[src/rtl/ara_pkg.sv]
`default_nettype none
// ============================================================================
// Module      : ara_pkg
// Description : Shared constants, typedefs and helpers for the AXI address
//               channel scheduler (ara_axi_addr_sched) and its counters.
//               The typedefs describe the default 2-requester configuration.
// Revision    : 1.0 - initial release
// ============================================================================
package ara_pkg;

    localparam int unsigned c_SCHED_NR_REQ          = 2;
    localparam int unsigned c_SCHED_MAX_OUTSTANDING = 8;
    localparam int unsigned c_SCHED_WEIGHT_WIDTH    = 4;
    localparam int unsigned c_SCHED_STARVE_LIMIT    = 32;

    // Index width that never collapses to zero bits, so a single-requester
    // build still has a legal one-bit select.
    function automatic int unsigned clog2_min1(input int unsigned n);
        return (n < 2) ? 1 : $clog2(n);
    endfunction

    localparam int unsigned c_SCHED_IDX_W = clog2_min1(c_SCHED_NR_REQ);
    localparam int unsigned c_SCHED_CNT_W = $clog2(c_SCHED_MAX_OUTSTANDING + 1);

    typedef logic [c_SCHED_IDX_W-1:0]        idx_t;
    typedef logic [c_SCHED_CNT_W-1:0]        cnt_t;
    typedef logic [c_SCHED_WEIGHT_WIDTH-1:0] weight_t;

endpackage
`default_nettype wire

[src/rtl/ara_sched_ctr.sv]
`default_nettype none
// ============================================================================
// Module      : ara_sched_ctr
// Description : Saturating up/down counter with simultaneous increment and
//               decrement. A decrement at zero leaves the count at zero and
//               raises o_underflow for that cycle.
// Ports       : clk, rst     - clock, synchronous active-high reset
//               i_inc, i_dec - count up / count down requests
//               o_count      - current count
//               o_underflow  - decrement requested while count is zero
// Revision    : 1.0 - initial release
// ============================================================================
module ara_sched_ctr
    import ara_pkg::*;
#(
    parameter int unsigned MAX_COUNT = c_SCHED_MAX_OUTSTANDING,
    parameter int unsigned WIDTH     = $clog2(MAX_COUNT + 1)
) (
    input  logic             clk,
    input  logic             rst,
    input  logic             i_inc,
    input  logic             i_dec,
    output logic [WIDTH-1:0] o_count,
    output logic             o_underflow
);

    localparam logic [WIDTH-1:0] c_MAX = WIDTH'(MAX_COUNT);
    localparam logic [WIDTH-1:0] c_ONE = WIDTH'(1);

    logic [WIDTH-1:0] r_count;

    // inc and dec together cancel out: a beat accepted in the same cycle as
    // a completion leaves the live count unchanged.
    always_ff @(posedge clk) begin
        if (rst) begin
            r_count <= '0;
        end else if (i_inc && !i_dec) begin
            if (r_count != c_MAX) begin
                r_count <= r_count + c_ONE;
            end
        end else if (i_dec && !i_inc) begin
            if (r_count != '0) begin
                r_count <= r_count - c_ONE;
            end
        end
    end

    assign o_count     = r_count;
    assign o_underflow = i_dec && !i_inc && (r_count == '0);

endmodule
`default_nettype wire

[src/rtl/ara_axi_addr_sched.sv]
`default_nettype none
// ============================================================================
// Module      : ara_axi_addr_sched
// Description : Weighted round-robin scheduler for one AXI address channel
//               (AR or AW) shared by CVA6 (index 0) and Ara (index 1).
//               Arbitrates combinationally in IDLE, locks the choice under
//               backpressure, caps outstanding transactions per requester and
//               force-grants requesters whose wait age reaches STARVE_LIMIT.
// Ports       : clk_i, rst_i   - clock, synchronous active-high reset
//               req_valid_i    - per-requester address beat pending
//               req_ready_o    - per-requester beat accepted
//               weight_i       - per-requester burst-credit weight (0 -> 1)
//               mst_valid_o    - valid toward mux/slave
//               mst_ready_i    - ready from mux/slave
//               sel_o          - requester driving the channel
//               done_valid_i   - one transaction completed
//               done_idx_i     - owner of the completed transaction
//               outstanding_o  - live outstanding count per requester
//               err_o          - sticky: completion seen with zero outstanding
// Revision    : 1.0 - initial release
// ============================================================================
module ara_axi_addr_sched
    import ara_pkg::*;
#(
    parameter int unsigned NR_REQ          = c_SCHED_NR_REQ,
    parameter int unsigned MAX_OUTSTANDING = c_SCHED_MAX_OUTSTANDING,
    parameter int unsigned WEIGHT_WIDTH    = c_SCHED_WEIGHT_WIDTH,
    parameter int unsigned STARVE_LIMIT    = c_SCHED_STARVE_LIMIT
) (
    input  logic                                            clk_i,
    input  logic                                            rst_i,
    input  logic [NR_REQ-1:0]                               req_valid_i,
    output logic [NR_REQ-1:0]                               req_ready_o,
    input  logic [NR_REQ*WEIGHT_WIDTH-1:0]                  weight_i,
    output logic                                            mst_valid_o,
    input  logic                                            mst_ready_i,
    output logic [clog2_min1(NR_REQ)-1:0]                   sel_o,
    input  logic                                            done_valid_i,
    input  logic [clog2_min1(NR_REQ)-1:0]                   done_idx_i,
    output logic [NR_REQ*$clog2(MAX_OUTSTANDING+1)-1:0]     outstanding_o,
    output logic                                            err_o
);

    localparam int unsigned c_IDX_W = clog2_min1(NR_REQ);
    localparam int unsigned c_CNT_W = $clog2(MAX_OUTSTANDING + 1);
    localparam int unsigned c_AGE_W = $clog2(STARVE_LIMIT + 1);

    localparam logic [c_CNT_W-1:0]      c_MAX_CNT = c_CNT_W'(MAX_OUTSTANDING);
    localparam logic [c_AGE_W-1:0]      c_STARVE  = c_AGE_W'(STARVE_LIMIT);
    localparam logic [c_AGE_W-1:0]      c_AGE_ONE = c_AGE_W'(1);
    localparam logic [WEIGHT_WIDTH-1:0] c_W_ONE   = WEIGHT_WIDTH'(1);

    localparam logic [0:0] c_ST_IDLE  = 1'b0;
    localparam logic [0:0] c_ST_GRANT = 1'b1;

    logic [0:0]              r_state;
    logic [0:0]              w_state_next;
    logic [c_IDX_W-1:0]      r_ptr;
    logic [c_IDX_W-1:0]      r_lock;
    logic                    r_err;
    logic [WEIGHT_WIDTH-1:0] r_credit [NR_REQ];
    logic [c_AGE_W-1:0]      r_age    [NR_REQ];

    logic [WEIGHT_WIDTH-1:0] w_weight_raw  [NR_REQ];
    logic [WEIGHT_WIDTH-1:0] w_weight_eff  [NR_REQ];
    logic [WEIGHT_WIDTH-1:0] w_credit_next [NR_REQ];
    logic [c_CNT_W-1:0]      w_cnt         [NR_REQ];

    logic [NR_REQ-1:0] w_elig;
    logic [NR_REQ-1:0] w_hs_vec;
    logic [NR_REQ-1:0] w_done_vec;
    logic [NR_REQ-1:0] w_underflow;

    logic               w_starve_hit;
    logic [c_IDX_W-1:0] w_starve_idx;
    logic               w_rot_hit;
    logic [c_IDX_W-1:0] w_rot_idx;
    logic [c_IDX_W-1:0] w_rot_cand;
    logic               w_ptr_ok;
    logic [c_IDX_W-1:0] w_pick;
    logic               w_pick_reload;
    logic               w_arb;
    logic               w_mst_valid;
    logic [c_IDX_W-1:0] w_sel;
    logic               w_valid_out;
    logic               w_hs;

    // ------------------------------------------------------------------
    // Per-requester decode and outstanding tracking
    // ------------------------------------------------------------------
    for (genvar g = 0; g < NR_REQ; g++) begin : g_req
        assign w_weight_raw[g] = weight_i[g*WEIGHT_WIDTH +: WEIGHT_WIDTH];
        assign w_weight_eff[g] = (w_weight_raw[g] == '0) ? c_W_ONE : w_weight_raw[g];
        assign w_hs_vec[g]     = w_hs && (w_sel == c_IDX_W'(g));
        assign w_done_vec[g]   = done_valid_i && (done_idx_i == c_IDX_W'(g));
        // Uses the registered count, so a completion at the cap only
        // unmasks the requester from the following cycle.
        assign w_elig[g]       = req_valid_i[g] && (w_cnt[g] < c_MAX_CNT);

        ara_sched_ctr #(
            .MAX_COUNT (MAX_OUTSTANDING),
            .WIDTH     (c_CNT_W)
        ) u_ctr (
            .clk         (clk_i),
            .rst         (rst_i),
            .i_inc       (w_hs_vec[g]),
            .i_dec       (w_done_vec[g]),
            .o_count     (w_cnt[g]),
            .o_underflow (w_underflow[g])
        );

        assign outstanding_o[g*c_CNT_W +: c_CNT_W] = w_cnt[g];
    end

    // ------------------------------------------------------------------
    // Arbitration: starvation first, then the current pointer while it
    // still holds credit, otherwise rotate to the next eligible index.
    // ------------------------------------------------------------------
    always_comb begin
        w_starve_hit = 1'b0;
        w_starve_idx = '0;
        // Descending scan so the lowest starving index wins.
        for (int i = NR_REQ - 1; i >= 0; i--) begin
            if (w_elig[i] && (r_age[i] >= c_STARVE)) begin
                w_starve_hit = 1'b1;
                w_starve_idx = c_IDX_W'(i);
            end
        end

        w_rot_hit  = 1'b0;
        w_rot_idx  = '0;
        w_rot_cand = '0;
        // k = NR_REQ wraps back onto ptr itself, so a lone eligible
        // requester with exhausted credit still gets a reload.
        for (int k = NR_REQ; k >= 1; k--) begin
            w_rot_cand = c_IDX_W'((int'(r_ptr) + k) % int'(NR_REQ));
            if (w_elig[w_rot_cand]) begin
                w_rot_hit = 1'b1;
                w_rot_idx = w_rot_cand;
            end
        end

        w_ptr_ok = w_elig[r_ptr] && (r_credit[r_ptr] != '0);

        w_pick        = w_rot_idx;
        w_pick_reload = 1'b0;
        if (w_starve_hit) begin
            w_pick = w_starve_idx;
        end else if (w_ptr_ok) begin
            w_pick = r_ptr;
        end else begin
            w_pick_reload = 1'b1;
        end
    end

    // ------------------------------------------------------------------
    // IDLE / GRANT control
    // ------------------------------------------------------------------
    always_comb begin
        w_state_next = r_state;
        w_mst_valid  = 1'b0;
        w_sel        = '0;
        w_arb        = 1'b0;
        case (r_state)
            c_ST_IDLE: begin
                if (w_rot_hit) begin
                    w_arb       = 1'b1;
                    w_mst_valid = 1'b1;
                    w_sel       = w_pick;
                    if (!mst_ready_i) begin
                        w_state_next = c_ST_GRANT;
                    end
                end
            end
            c_ST_GRANT: begin
                w_mst_valid = 1'b1;
                w_sel       = r_lock;
                if (mst_ready_i) begin
                    w_state_next = c_ST_IDLE;
                end
            end
            default: begin
                w_state_next = c_ST_IDLE;
            end
        endcase
    end

    // Outputs are forced quiet while reset is asserted so nothing can
    // handshake on the reset edge.
    assign w_valid_out = w_mst_valid && !rst_i;
    assign w_hs        = w_valid_out && mst_ready_i;
    assign mst_valid_o = w_valid_out;
    assign sel_o       = rst_i ? '0 : w_sel;
    assign req_ready_o = w_hs_vec;
    assign err_o       = r_err;

    // Credit: reload on a rotating pick, then spend one on the handshake;
    // both can land on the same edge.
    always_comb begin
        for (int i = 0; i < NR_REQ; i++) begin
            w_credit_next[i] = r_credit[i];
            if (w_arb && w_pick_reload && (w_pick == c_IDX_W'(i))) begin
                w_credit_next[i] = w_weight_eff[i];
            end
            if (w_hs_vec[i] && (w_credit_next[i] != '0)) begin
                w_credit_next[i] = w_credit_next[i] - c_W_ONE;
            end
        end
    end

    always_ff @(posedge clk_i) begin
        if (rst_i) begin
            r_state <= c_ST_IDLE;
            r_ptr   <= '0;
            r_lock  <= '0;
            r_err   <= 1'b0;
        end else begin
            r_state <= w_state_next;
            if (w_arb) begin
                if (!mst_ready_i) begin
                    r_lock <= w_pick;
                end
                if (w_pick_reload) begin
                    r_ptr <= w_pick;
                end
            end
            if (|w_underflow) begin
                r_err <= 1'b1;
            end
        end
    end

    always_ff @(posedge clk_i) begin
        for (int i = 0; i < NR_REQ; i++) begin
            if (rst_i) begin
                r_credit[i] <= '0;
                r_age[i]    <= '0;
            end else begin
                r_credit[i] <= w_credit_next[i];
                if (w_hs_vec[i]) begin
                    r_age[i] <= '0;
                end else if (w_elig[i] && (r_age[i] < c_STARVE)) begin
                    r_age[i] <= r_age[i] + c_AGE_ONE;
                end
            end
        end
    end

    // A locked requester must keep its beat pending until accepted.
    a_lock_held : assert property (
        @(posedge clk_i) disable iff (rst_i)
        (r_state == c_ST_GRANT) |-> req_valid_i[r_lock]
    );

endmodule
`default_nettype wire

[config.mk]
export PLATFORM = asap7
export DESIGN_NAME = ara_axi_addr_sched
export DESIGN_NICKNAME = d
export VERILOG_FILES = /design/src/rtl/ara_pkg.sv /design/src/rtl/ara_sched_ctr.sv /design/src/rtl/ara_axi_addr_sched.sv
export SDC_FILE = /design/constraint.sdc
export NUM_CORES = 1
export LEC_CHECK = 0
export BUFFER_PORTS_ARGS = -buffer_cell BUFx2_ASAP7_75t_R
export CAP_MARGIN = 20
export CORE_MARGIN = 2.5
export CORE_UTILIZATION = 52
export CORNER = BC
export DETAILED_ROUTE_END_ITERATION = 7
export PLACE_DENSITY = 0.77
export SETUP_SLACK_MARGIN = 30.0
export SLEW_MARGIN = 20
export SYNTH_ARGS = -nofsm -noshare
export SYNTH_HDL_FRONTEND = slang
export SYNTH_SLANG_ARGS = --single-unit
export TNS_END_PERCENT = 50
[constraint.sdc]
# times in ps, capacitances in fF
create_clock -name clk_i -period 270 [get_ports clk_i]
set_input_delay 13.5 -clock clk_i [delete_from_list [all_inputs] [get_ports clk_i]]
set_output_delay 13.5 -clock clk_i [all_outputs]
set_load 5 [all_outputs]
==> summary.md, run 1 <==
| Metric | Value |
|---|---|
| Crit start category | flop |
| Worst skew pair latency | 37 ps |
| Syn. warnings | 1 |
| Placed cell area | 33.2 µm² |
| Post-layout util | 0.695 |
| Post-layout minimum cycle time | between 200 and 300 ps |
| Wl on M2 | 221 µm |
| DRT antenna net count | 0 |
| Grt ovf | 0 |
| Final #Nets | 306 |
| Clk buf depth | 2 |
| Filler Cell Count | 281 |
| Post-synth ARST share | 0 |
| Max-cap violations | 0 |
| Initial drt markers | 52 |
| Comb pwr share | 0.523 |
| Num ports | 28 |
| Overall routing resource usage | 0.0450 |
| X dimension of the die | 12.4 µm |
| ANT cells | 0 |
| Final max-slew violation count | 0 |
| CP Max Fanout | 4 |
| Top post-synthesis cells by area | DFFHQNx1 (33%), NAND2x1 (6.7%), AND3x1 (6.4%) |
| Crit path kind | flop to flop |
| M4 wire length | a little under 60 µm |
| Register area share after synthesis | 0.334 |
| Clk sinks | 33 |
| Synth Area per Inst | 0.126 µm² |
| IO Port Bufs | 27 |
| Residual DRC | 0 |
| Final setup skew | between 2 and 3 ps |
| Vias in the first global route | 1,979 |
| Main synth FF type | DFFHQNx1 |
| Via-per-instance ratio | between 6 and 7 |
| TritonCTS clock tree | built |
| Internal | 0.482 mW |
| Cell Area, Synth | ~29 µm² |
| Lkg Pwr | between 20 and 25 nW |
| Critical path data required time | 300 ps |
| Final setup vio count | 0 |
| Seq pwr share | 0.336 |
| Final wirelength | ~560 µm |
| Die Height | 12.4 µm |
| HPWL Detailed | 435 µm |
| CTS Root Cell | BUFx2 |
| Area grow syn2layout | 25.1% |
| RSZ-0062 raised after global routing | yes |
| Worst Path Arrival | between 200 and 300 ps |
| Worst slew margin | 0.862 |
| Synth cell types | 41 |
| Final hold vios | 0 |
| CTS Buf Count | 5 |
| Starting Density | 0.556 |
| Largest net degree at the start of global routing | 23 |
| HP Class | primary input to flop |
| Maximum vdd ir drop | 3.76 mV |
| M3 wire length | 262 µm |
| Sw power | 0.264 mW |
| Post-synth net total | roughly 250 |
| H-tree levels | 2 |
| Ratio of cells with drive above 1 in the final layout | 0.455 |
| Synth top area share | 0.334 |
| Drt pass-1 iters | 4 |
| Design Area, Final | 36.1 µm² |
| Post-synthesis instance total | 229 |
| Slew @ Worst Pin | approximately 44 ps |
| Status | complete, no violations |
| Die ar. | 155 µm² |
| Ratio of total power to cell area | 20,700 mW/mm² |
| Total number of vias | 2,145 |
| Num rows | 26 |
| Sw Ratio | 0.354 |
| Final TNS setup | 0 ps |
| Reg clk slew, reported paths | 23 ps |
| Wirelength per Cell | between 1.5 and 2 µm |
| Core area | 51.9 µm² |
| Yosys reg bits | 33 |
| Crit end category | flop |
| Period utilization | 0.995 |
| First-pass GRT wire length | 900 µm |
| Clock group share of total power | 0.141 |
| Yosys top cell by area | DFFHQNx1 |
| Top sig layer | M5 |
| Max Clk Rate | 3720 MHz |
| GPL Wtd Cong | 0.528 |
| WHS | 6.11 ps |
[worst paths after layout]
check / startpoint / endpoint / slack, ps / cells past startpoint
min: weight_i[7] / r_credit[1][3] / 6 / 4
max reg2reg: r_credit[0][3] / g_req[1].u_ctr.o_count[2] / 1 / 10
max: r_credit[0][3] / g_req[1].u_ctr.o_count[2] / 1 / 10
min reg2reg: r_age[0][3] / r_age[0][3] / 46 / 2
[cell usage after synthesis, types with 5 or more instances]
cell type and count:
NOR2x1 7, AOI21x1 5, AND2x2 16, OR3x1 12, AND3x1 21, AO21x1 8
OA21x2 9, XNOR2x2 5, INVx1 29, NAND2x1 22, OAI21x1 5, DFFHQNx1 33
OA211x2 7
[placed cells by master (no fill, tap or decap), types with 3 or more instances in the layout]
cell / count
OAI21x1: 5
DFFHQNx1: 32
OR2x2: 3
AOI21x1: 5
OA211x2: 7
OA21x2: 9
NAND2x1: 22
BUFx6f: 7
AND2x2: 14
OR3x1: 12
AND4x1: 3
XOR2x2: 4
BUFx2: 33
AND2x4: 5
INVx1: 28
NOR2x1: 7
XNOR2x2: 5
AND3x1: 19
AOI211x1: 3
AO21x1: 6
BUFx3: 25
[what timing repair did]
| action | CTS | global route |
|---|---|---|
| setup buffers | 11 | 3 |
| resized for setup | 22 | 1 |
| endpoints found under the hold margin | 3 | 0 |
| pin swaps | 11 | 9 |
| cloned | 0 | 0 |
| hold buffers | 3 | 0 |
| endpoints found under the setup margin | 21 | 30 |
[logic make-up (layout without fill, tap and decap cells)]
logic type      Yosys count  in the layout  share of synthesized area
xor+xnor                 11             11                     0.0622
simple gates             97             97                      0.317
flops                    33             33                      0.334
compound gates           49             49                      0.205
buf+inv                  37             98                     0.0682
fa+ha+maj                 2              2                     0.0141
[critical path: stages (launching register included)]
cell and delay (ps):
DFFHQNx1 42, AND5x1 32, AOI21x1 9, OR5x1 36, AO32x2 32, AND3x4 22
FAx1 21, NOR2x1 11, AO32x1 23, XNOR2x2 21, AND2x2 14
[flip-flops by register name, summed over array words and instances (netlist names), named ones only]
signal / flops
r_age: 12
r_credit: 8
err_o: 1
r_ptr: 1
g_req.u_ctr.o_count: 8
r_lock: 1
r_state: 1
[through the flow]
step / power, mW / std cells / worst slack [ps]
finish: 0.746 / 342 / 1.25
CTS: 0.742 / 339 / -2.70
global route: 0.770 / 342 / -6.63
detailed placement: 0.587 / 317 / -6.18
global placement: 0.584 / 317 / -0.857
floorplan: 0.522 / 229 / -15.3
[power groups by stage]
stage          logic [mW]  registers, mW  clock network, mW
2_1_floorplan       0.265          0.257                  0
3_3_place_gp        0.326          0.259                  0
3_5_place_dp        0.328          0.259                  0
4_1_cts             0.385          0.251              0.106
5_1_grt             0.406          0.253              0.112
6_report            0.390          0.251              0.105
[metal layers]
layer  vias up  global-route usage
M3          83              0.0873
M6           0                   0
M4          18              0.0270
M2        1151              0.0920
M1         893                   -
M7           -                   0
M5           0              0.0131
[cell type report]
| class | count | area (µm²) | area share |
|---|---|---|---|
| clock buffer | 7 | 0.554 | 0.0154 |
| clock inverter | 1 | 0.0729 | 0.00202 |
| inverter | 31 | 1.46 | 0.0404 |
| multi-input combinational | 159 | 17.7 | 0.490 |
| sequential | 33 | 9.64 | 0.267 |
| tap | 52 | 1.52 | 0.0420 |
| timing repair buffer | 59 | 5.18 | 0.143 |
No activity file was read; power rests on OpenSTA's default activity.
==> run 2: changes to the inputs <==
- ABC_AREA: not set -> 1
- CORE_UTILIZATION: 52 -> 53
- PLACE_DENSITY: 0.77 -> 0.78
- SKIP_CTS_REPAIR_TIMING: not set -> 1
==> summary.md, run 2 <==
| Metric | Value |
|---|---|
| FF+latch area | 9.65 µm² (+0.15%) |
| H-tree levels | 2 (unchanged) |
| Worst skew pair latency | 39 ps (about the same) |
| Commonest cells in the netlist | INVx1 (52), DFFHQNx1 (33), NOR2x1 (31) |
| Drt pass-1 iters | 3 (-1) |
| ANT cells | 0 (unchanged) |
| Slew @ Worst Pin | 60.1 ps (+16.0 ps) |
| Total number of vias | 2,373 (+11%) |
| Final wirelength | 616 µm (+9.6%) |
| CTS Buf Count | 5 (unchanged) |
| Placed cell area | 36.4 µm² (+9.6%) |
| Post-synth ARST share | 0 (unchanged) |
| Worst Path Arrival | 285 ps (-14 ps) |
| CP Max Fanout | 5 (+1) |
| Crit end category | flop |
| Period utilization | 0.947 (-0.0486) |
| Synth Area per Inst | 0.116 µm² (-8.0%) |
| GPL Wtd Cong | 0.568 (+7.6%) |
| Num ports | 28 (unchanged) |
| Num rows | 28 (+7.7%) |
| Area grow syn2layout | 27.0% |
| Die ar. | 165 µm² (+6.4%) |
| Synth top area share | 0.295 (-0.0381) |
| HP Class | primary input to flop |
| RSZ-0062 raised after global routing | yes |
| Via-per-instance ratio | 5.77 (-7.9%) |
| Status | complete, no violations |
| Critical path data required time | 300 ps (about the same) |
| Core area | 58.8 µm² (+13%) |
| Post-layout minimum cycle time | 256 ps (-13.1 ps) |
| Cell Area, Synth | 32.6 µm² (+13%) |
| Post-synthesis instance total | 281 (+23%) |
| Largest net degree at the start of global routing | 17 (-26%) |
| Filler Cell Count | 297 (+5.7%) |
| TritonCTS clock tree | built |
| Most common cell after layout, fill and taps aside | INVx1 |
| Number of flip-flops in the largest register | 12 (unchanged) |
| X dimension of the die | 12.8 µm (+3.1%) |
| Design Area, Final | 41.4 µm² (+15%) |
| Top-count cell post-synth | INVx1 |
| Maximum vdd ir drop | 6.46 mV (+72%) |
| Final hold vios | 0 (unchanged) |
| Max Clk Rate | 3910 MHz (+5.1%) |
| Clk sinks | 33 (unchanged) |
| Yosys reg bits | 33 (unchanged) |
| DRT antenna net count | 0 (unchanged) |
| Clk buf depth | 2 (unchanged) |
| Syn. warnings | 1 (unchanged) |
| Register bank with the most flops | r_age |
| Grt ovf | 0 (unchanged) |
| Final max-slew violation count | 0 (unchanged) |
| Post-layout util | 0.704 (+0.00904) |
| Crit path kind | flop to flop |
| Wl on M2 | 229 µm (+3.6%) |
| Max-cap violations | 0 (unchanged) |
| Post-synth net total | 298 (+21%) |
| Overall routing resource usage | 0.0424 (-0.00265) |
| Die Height | 12.8 µm (+3.1%) |
| Final TNS setup | 0 ps (unchanged) |
| Synth cell types | 27 (-34%) |
| WHS | 2.08 ps (-4.03 ps) |
| Starting Density | 0.554 (-0.00152) |
| Lkg Pwr | 27.9 nW (+12%) |
| CTS Root Cell | BUFx2 |
| HPWL Detailed | 464 µm (+6.8%) |
| Yosys top cell by area | DFFHQNx1 |
| Crit start category | flop |
| Top post-synthesis cells by area | DFFHQNx1 (30%), OAI21x1 (9.3%), AOI21x1 (8.6%) |
| Ratio of total power to cell area | 31,800 mW/mm² (+54%) |
| Reg clk slew, reported paths | 26 ps (+3 ps) |
| First-pass GRT wire length | 921 µm (+2.3%) |
| Wirelength per Cell | 1.50 µm (-8.8%) |
| Final setup vio count | 0 (unchanged) |
| Final #Nets | 371 (+21%) |
| Area of the multi-input gates | 20.5 µm² (+16%) |
| Vias in the first global route | 2,127 (+7.5%) |
| Main synth FF type | DFFHQNx1 |
| Register area share after synthesis | 0.295 (-0.0381) |
| Ratio of cells with drive above 1 in the final layout | 0.380 (-0.0749) |
| Initial drt markers | 40 (-23%) |
| Commonest cells after routing, fill and taps aside | INVx1 (49), BUFx2 (35), BUFx3 (35) |
| Worst R2R Path Depth | 13 (+3) |
| Worst slew margin | 0.812 (-0.0500) |
| Hold-critical path depth | 5 (+1) |
| Final setup skew | 3.60 ps (+1.01 ps) |
| M4 wire length | 60 µm (+3.4%) |
| IO Port Bufs | 27 (unchanged) |
| M3 wire length | 307 µm (+17%) |
| Residual DRC | 0 (unchanged) |
run 2: power breakdown:
group,switching [mW],internal (mW),leakage [nW]
Combinational,0.470,0.370,21.7
Clock,0.0688,0.0849,0.810
Sequential,0.0505,0.273,5.47
run 2: critical path, cell delays in order, from the launching register on:
cell,delay [ps]
DFFHQNx2,52
AOI21x1,11
AOI21x1,16
OAI21x1,15
OAI21x1,14
OAI21x1,10
AOI21x1,16
NOR2x2,15
NAND2x2,18
BUFx6f,17
XOR2x1,15
AOI21x1,17
BUFx3,19
AOI21x1,8
run 2: path summary, 6_finish.rpt:
| check | startpoint | endpoint | slack [ps] |
|---|---|---|---|
| max | g_req[1].u_ctr.o_count[3] | g_req[0].u_ctr.o_count[3] | 14 |
| min | weight_i[6] | r_credit[1][2] | 2 |
| min reg2reg | r_age[1][2] | r_age[1][2] | 46 |
| max reg2reg | g_req[1].u_ctr.o_count[3] | g_req[0].u_ctr.o_count[3] | 14 |
run 2: final cells by class:
type / count / share of cell area
Multi-Input combinational cell: 189 / 0.496
Sequential cell: 33 / 0.233
Timing Repair Buffer: 71 / 0.147
Inverter: 54 / 0.0603
Tap cell: 56 / 0.0395
Clock buffer: 7 / 0.0222
Clock inverter: 1 / 0.00176
run 2: logic make-up after synthesis:
kind of cell	count (synthesis)	share of synthesized area
AND/OR/NAND/NOR	102	0.296
AO/OA/AOI/OAI	73	0.248
buffers and inverters	59	0.0882
flip-flops	33	0.295
XOR/XNOR	12	0.0595
adder cells (fa/ha/maj)	2	0.0125
run 2: stage by stage:
step | setup slack, ps | power, mW | instances
after floorplan | 3.72 | 0.943 | 281
after CTS | 1.17 | 1.18 | 374
after detailed placement | 2.31 | 1.03 | 366
final | 14.4 | 1.32 | 411
after global routing | 5.49 | 1.37 | 411
after global placement | 5.68 | 1.02 | 366
run 2: layer usage:
metal,share of wire,global-route usage,vias to the layer above
M6,0,0,0
M5,0.029,0.0111,2
M2,0.37,0.0895,1242
M3,0.50,0.0819,88
M1,-,-,1020
M4,0.097,0.0235,21
M7,0,0,-
==> run 3: changes to the inputs <==
- RECOVER_POWER: not set -> 50
==> summary.md, run 3 (same netlist as run 2, synthesis figures left out) <==
| Metric | Value |
|---|---|
| Slowest cell delay on critical path | 52 ps (about the same) |
| H-tree levels | 2 (unchanged) |
| Drt pass-1 iters | 3 (unchanged) |
| Post-layout minimum cycle time | 258 ps (+2.42 ps) |
| Starting Density | 0.554 (unchanged) |
| Largest net degree at the start of global routing | 17 (unchanged) |
| Crit end category | flop |
| Die Height | 12.8 µm (unchanged) |
| Register bank with the most flops | r_age |
| Residual DRC | 0 (unchanged) |
| Clock group share of total power | 0.118 (about the same) |
| X dimension of the die | 12.8 µm (unchanged) |
| Final wirelength | 616 µm (unchanged) |
| Cell family with the largest share of critical-path delay | simple AND/OR/NAND/NOR gates |
| Number of flip-flops in the largest register | 12 (unchanged) |
| Crit path kind | flop to flop |
| Overall routing resource usage | 0.0424 (unchanged) |
| DRT antenna net count | 0 (unchanged) |
| Worst Path Arrival | 288 ps (+3 ps) |
| Final #Nets | 371 (unchanged) |
| Hold Crit Endpoint | r_credit[1][2] |
| Max Clk Rate | 3880 MHz (-0.94%) |
| Post-layout util | 0.700 (-0.00397) |
| Critical path data required time | 300 ps (about the same) |
| Tot Pwr | 1.30 mW (-1.1%) |
| Clk sinks | 33 (unchanged) |
| Lkg Pwr | 27.5 nW (-1.6%) |
| Vias in the first global route | 2,127 (unchanged) |
| CTS Root Cell | BUFx2 |
| Comb pwr share | 0.635 (-0.003) |
| TritonCTS clock tree | built |
| HPWL Detailed | 464 µm (unchanged) |
| CTS Buf Count | 5 (unchanged) |
| Seq pwr share | 0.247 (+0.002) |
| Reg2reg start | g_req[1].u_ctr.o_count[3] |
| Status | complete, no violations |
| Max-cap violations | 0 (unchanged) |
| RSZ-0062 raised after global routing | yes |
| Area grow syn2layout | 26.3% |
| Final max-slew violation count | 0 (unchanged) |
| Initial drt markers | 37 (-7.5%) |
| Reg clk slew, reported paths | 26 ps (about the same) |
| M3 wire length | 307 µm (unchanged) |
| Placed cell area | 36.4 µm² (unchanged) |
| CP Max Fanout | 5 (unchanged) |
| Reg2reg end | g_req[0].u_ctr.o_count[3] |
| Crit start category | flop |
| Internal | 0.718 mW (-1.4%) |
| Hold-critical path depth | 5 (unchanged) |
| Commonest cells after routing, fill and taps aside | INVx1 (50), BUFx2 (41), DFFHQNx1 (32) |
| HP Class | primary input to flop |
| Final setup vio count | 0 (unchanged) |
| Final TNS setup | 0 ps (unchanged) |
| First-pass GRT wire length | 921 µm (unchanged) |
| Ratio of total power to cell area | 31,700 mW/mm² (-0.55%) |
| Worst slew margin | 0.808 (-0.00386) |
| Sw Ratio | 0.449 (+0.00135) |
| Wl on M2 | 226 µm (-1.3%) |
| Filler Cell Count | 303 (+2.0%) |
| Core area | 58.8 µm² (unchanged) |
| Final setup skew | 3.60 ps (+0.00800 ps) |
| Maximum vdd ir drop | 6.44 mV (-0.37%) |
| Design Area, Final | 41.1 µm² (-0.56%) |
| Num rows | 28 (unchanged) |
| R2r setup slk | 12 ps (-2 ps) |
| M4 wire length | 63 µm (+5.0%) |
| Crit-path slowest cell | DFFHQNx1 |
| Hold_sp | weight_i[6] |
| Grt ovf | 0 (unchanged) |
| WHS | 2.04 ps (-0.0398 ps) |
| Slew @ Worst Pin | 61.4 ps (+1.23 ps) |
| Most common cell after layout, fill and taps aside | INVx1 |
| IO Port Bufs | 27 (unchanged) |
| Worst R2R Path Depth | 12 (-1) |
| Period utilization | 0.956 (+0.00898) |
| Die ar. | 165 µm² (unchanged) |
| CP Cell Sequence | NAND2x2 > AND2x2 > AO21x1 > NOR2x1 > INVx2 > NOR2x2 > NAND2x2 > BUFx6f > XOR2x1 > AOI21x1 > BUFx3 > AOI21x1 |
| Clk buf depth | 2 (unchanged) |
| Wirelength per Cell | 1.50 µm (unchanged) |
| GPL Wtd Cong | 0.568 (unchanged) |
| Num ports | 28 (unchanged) |
| Sw power | 0.585 mW (-0.81%) |
| Via-per-instance ratio | 5.80 (+0.42%) |
| ANT cells | 0 (unchanged) |
| Worst skew pair latency | 38 ps (about the same) |
| Critical path buffers and inverters | 3 (+1) |
| Total number of vias | 2,383 (+0.42%) |
| Ratio of cells with drive above 1 in the final layout | 0.372 (-0.00845) |
| Final hold vios | 0 (unchanged) |
[run 3: per-stage QoR]
stage	worst slack, ps	cells
floorplan	3.72	281
global placement	5.68	366
detailed placement	2.31	366
CTS	1.17	374
global route	3.91	411
finish	11.9	411
[run 3: power groups by stage]
stage / combinational (mW) / sequential [mW] / clock [mW]
after floorplan: 0.617 / 0.326 / 0
after global placement: 0.694 / 0.331 / 0
after detailed placement: 0.697 / 0.332 / 0
after CTS: 0.698 / 0.323 / 0.155
after global routing: 0.866 / 0.325 / 0.160
final: 0.827 / 0.322 / 0.153
[run 3: worst max-delay path by stage]
stage	from	end	slack, ps	cells after the start
2_1_floorplan	g_req[0].u_ctr.o_count[3]	g_req[0].u_ctr.o_count[2]	4	15
3_3_place_gp	g_req[1].u_ctr.o_count[3]	g_req[0].u_ctr.o_count[0]	6	12
3_5_place_dp	g_req[1].u_ctr.o_count[3]	g_req[0].u_ctr.o_count[0]	2	12
4_1_cts	g_req[1].u_ctr.o_count[3]	g_req[0].u_ctr.o_count[1]	1	12
5_1_grt	g_req[1].u_ctr.o_count[3]	r_credit[1][1]	4	13
6_report	g_req[1].u_ctr.o_count[3]	g_req[0].u_ctr.o_count[3]	12	12
[run 3: area by class of cell]
cell class | instances | area (µm²) | area share
Clock inverter | 1 | 0.0729 | 0.00177
Sequential cell | 33 | 9.64 | 0.234
Clock buffer | 7 | 0.919 | 0.0223
Inverter | 54 | 2.46 | 0.0599
Tap cell | 56 | 1.63 | 0.0397
Multi-Input combinational cell | 189 | 20.4 | 0.497
Timing Repair Buffer | 71 | 5.98 | 0.145
[run 3: layer usage]
layer / global-route usage / vias to the layer above / share of wire
M7: 0 / - / 0
M6: 0 / 0 / 0
M5: 0.0111 / 2 / 0.029
M4: 0.0235 / 19 / 0.10
M3: 0.0819 / 92 / 0.50
M2: 0.0895 / 1250 / 0.37
M1: - / 1020 / -
[run 3: tightest hold or removal path: stages]
cell	delay, ps
BUFx2	10
INVx1	7
OAI21x1	9
OAI21x1	6
AOI21x1	7
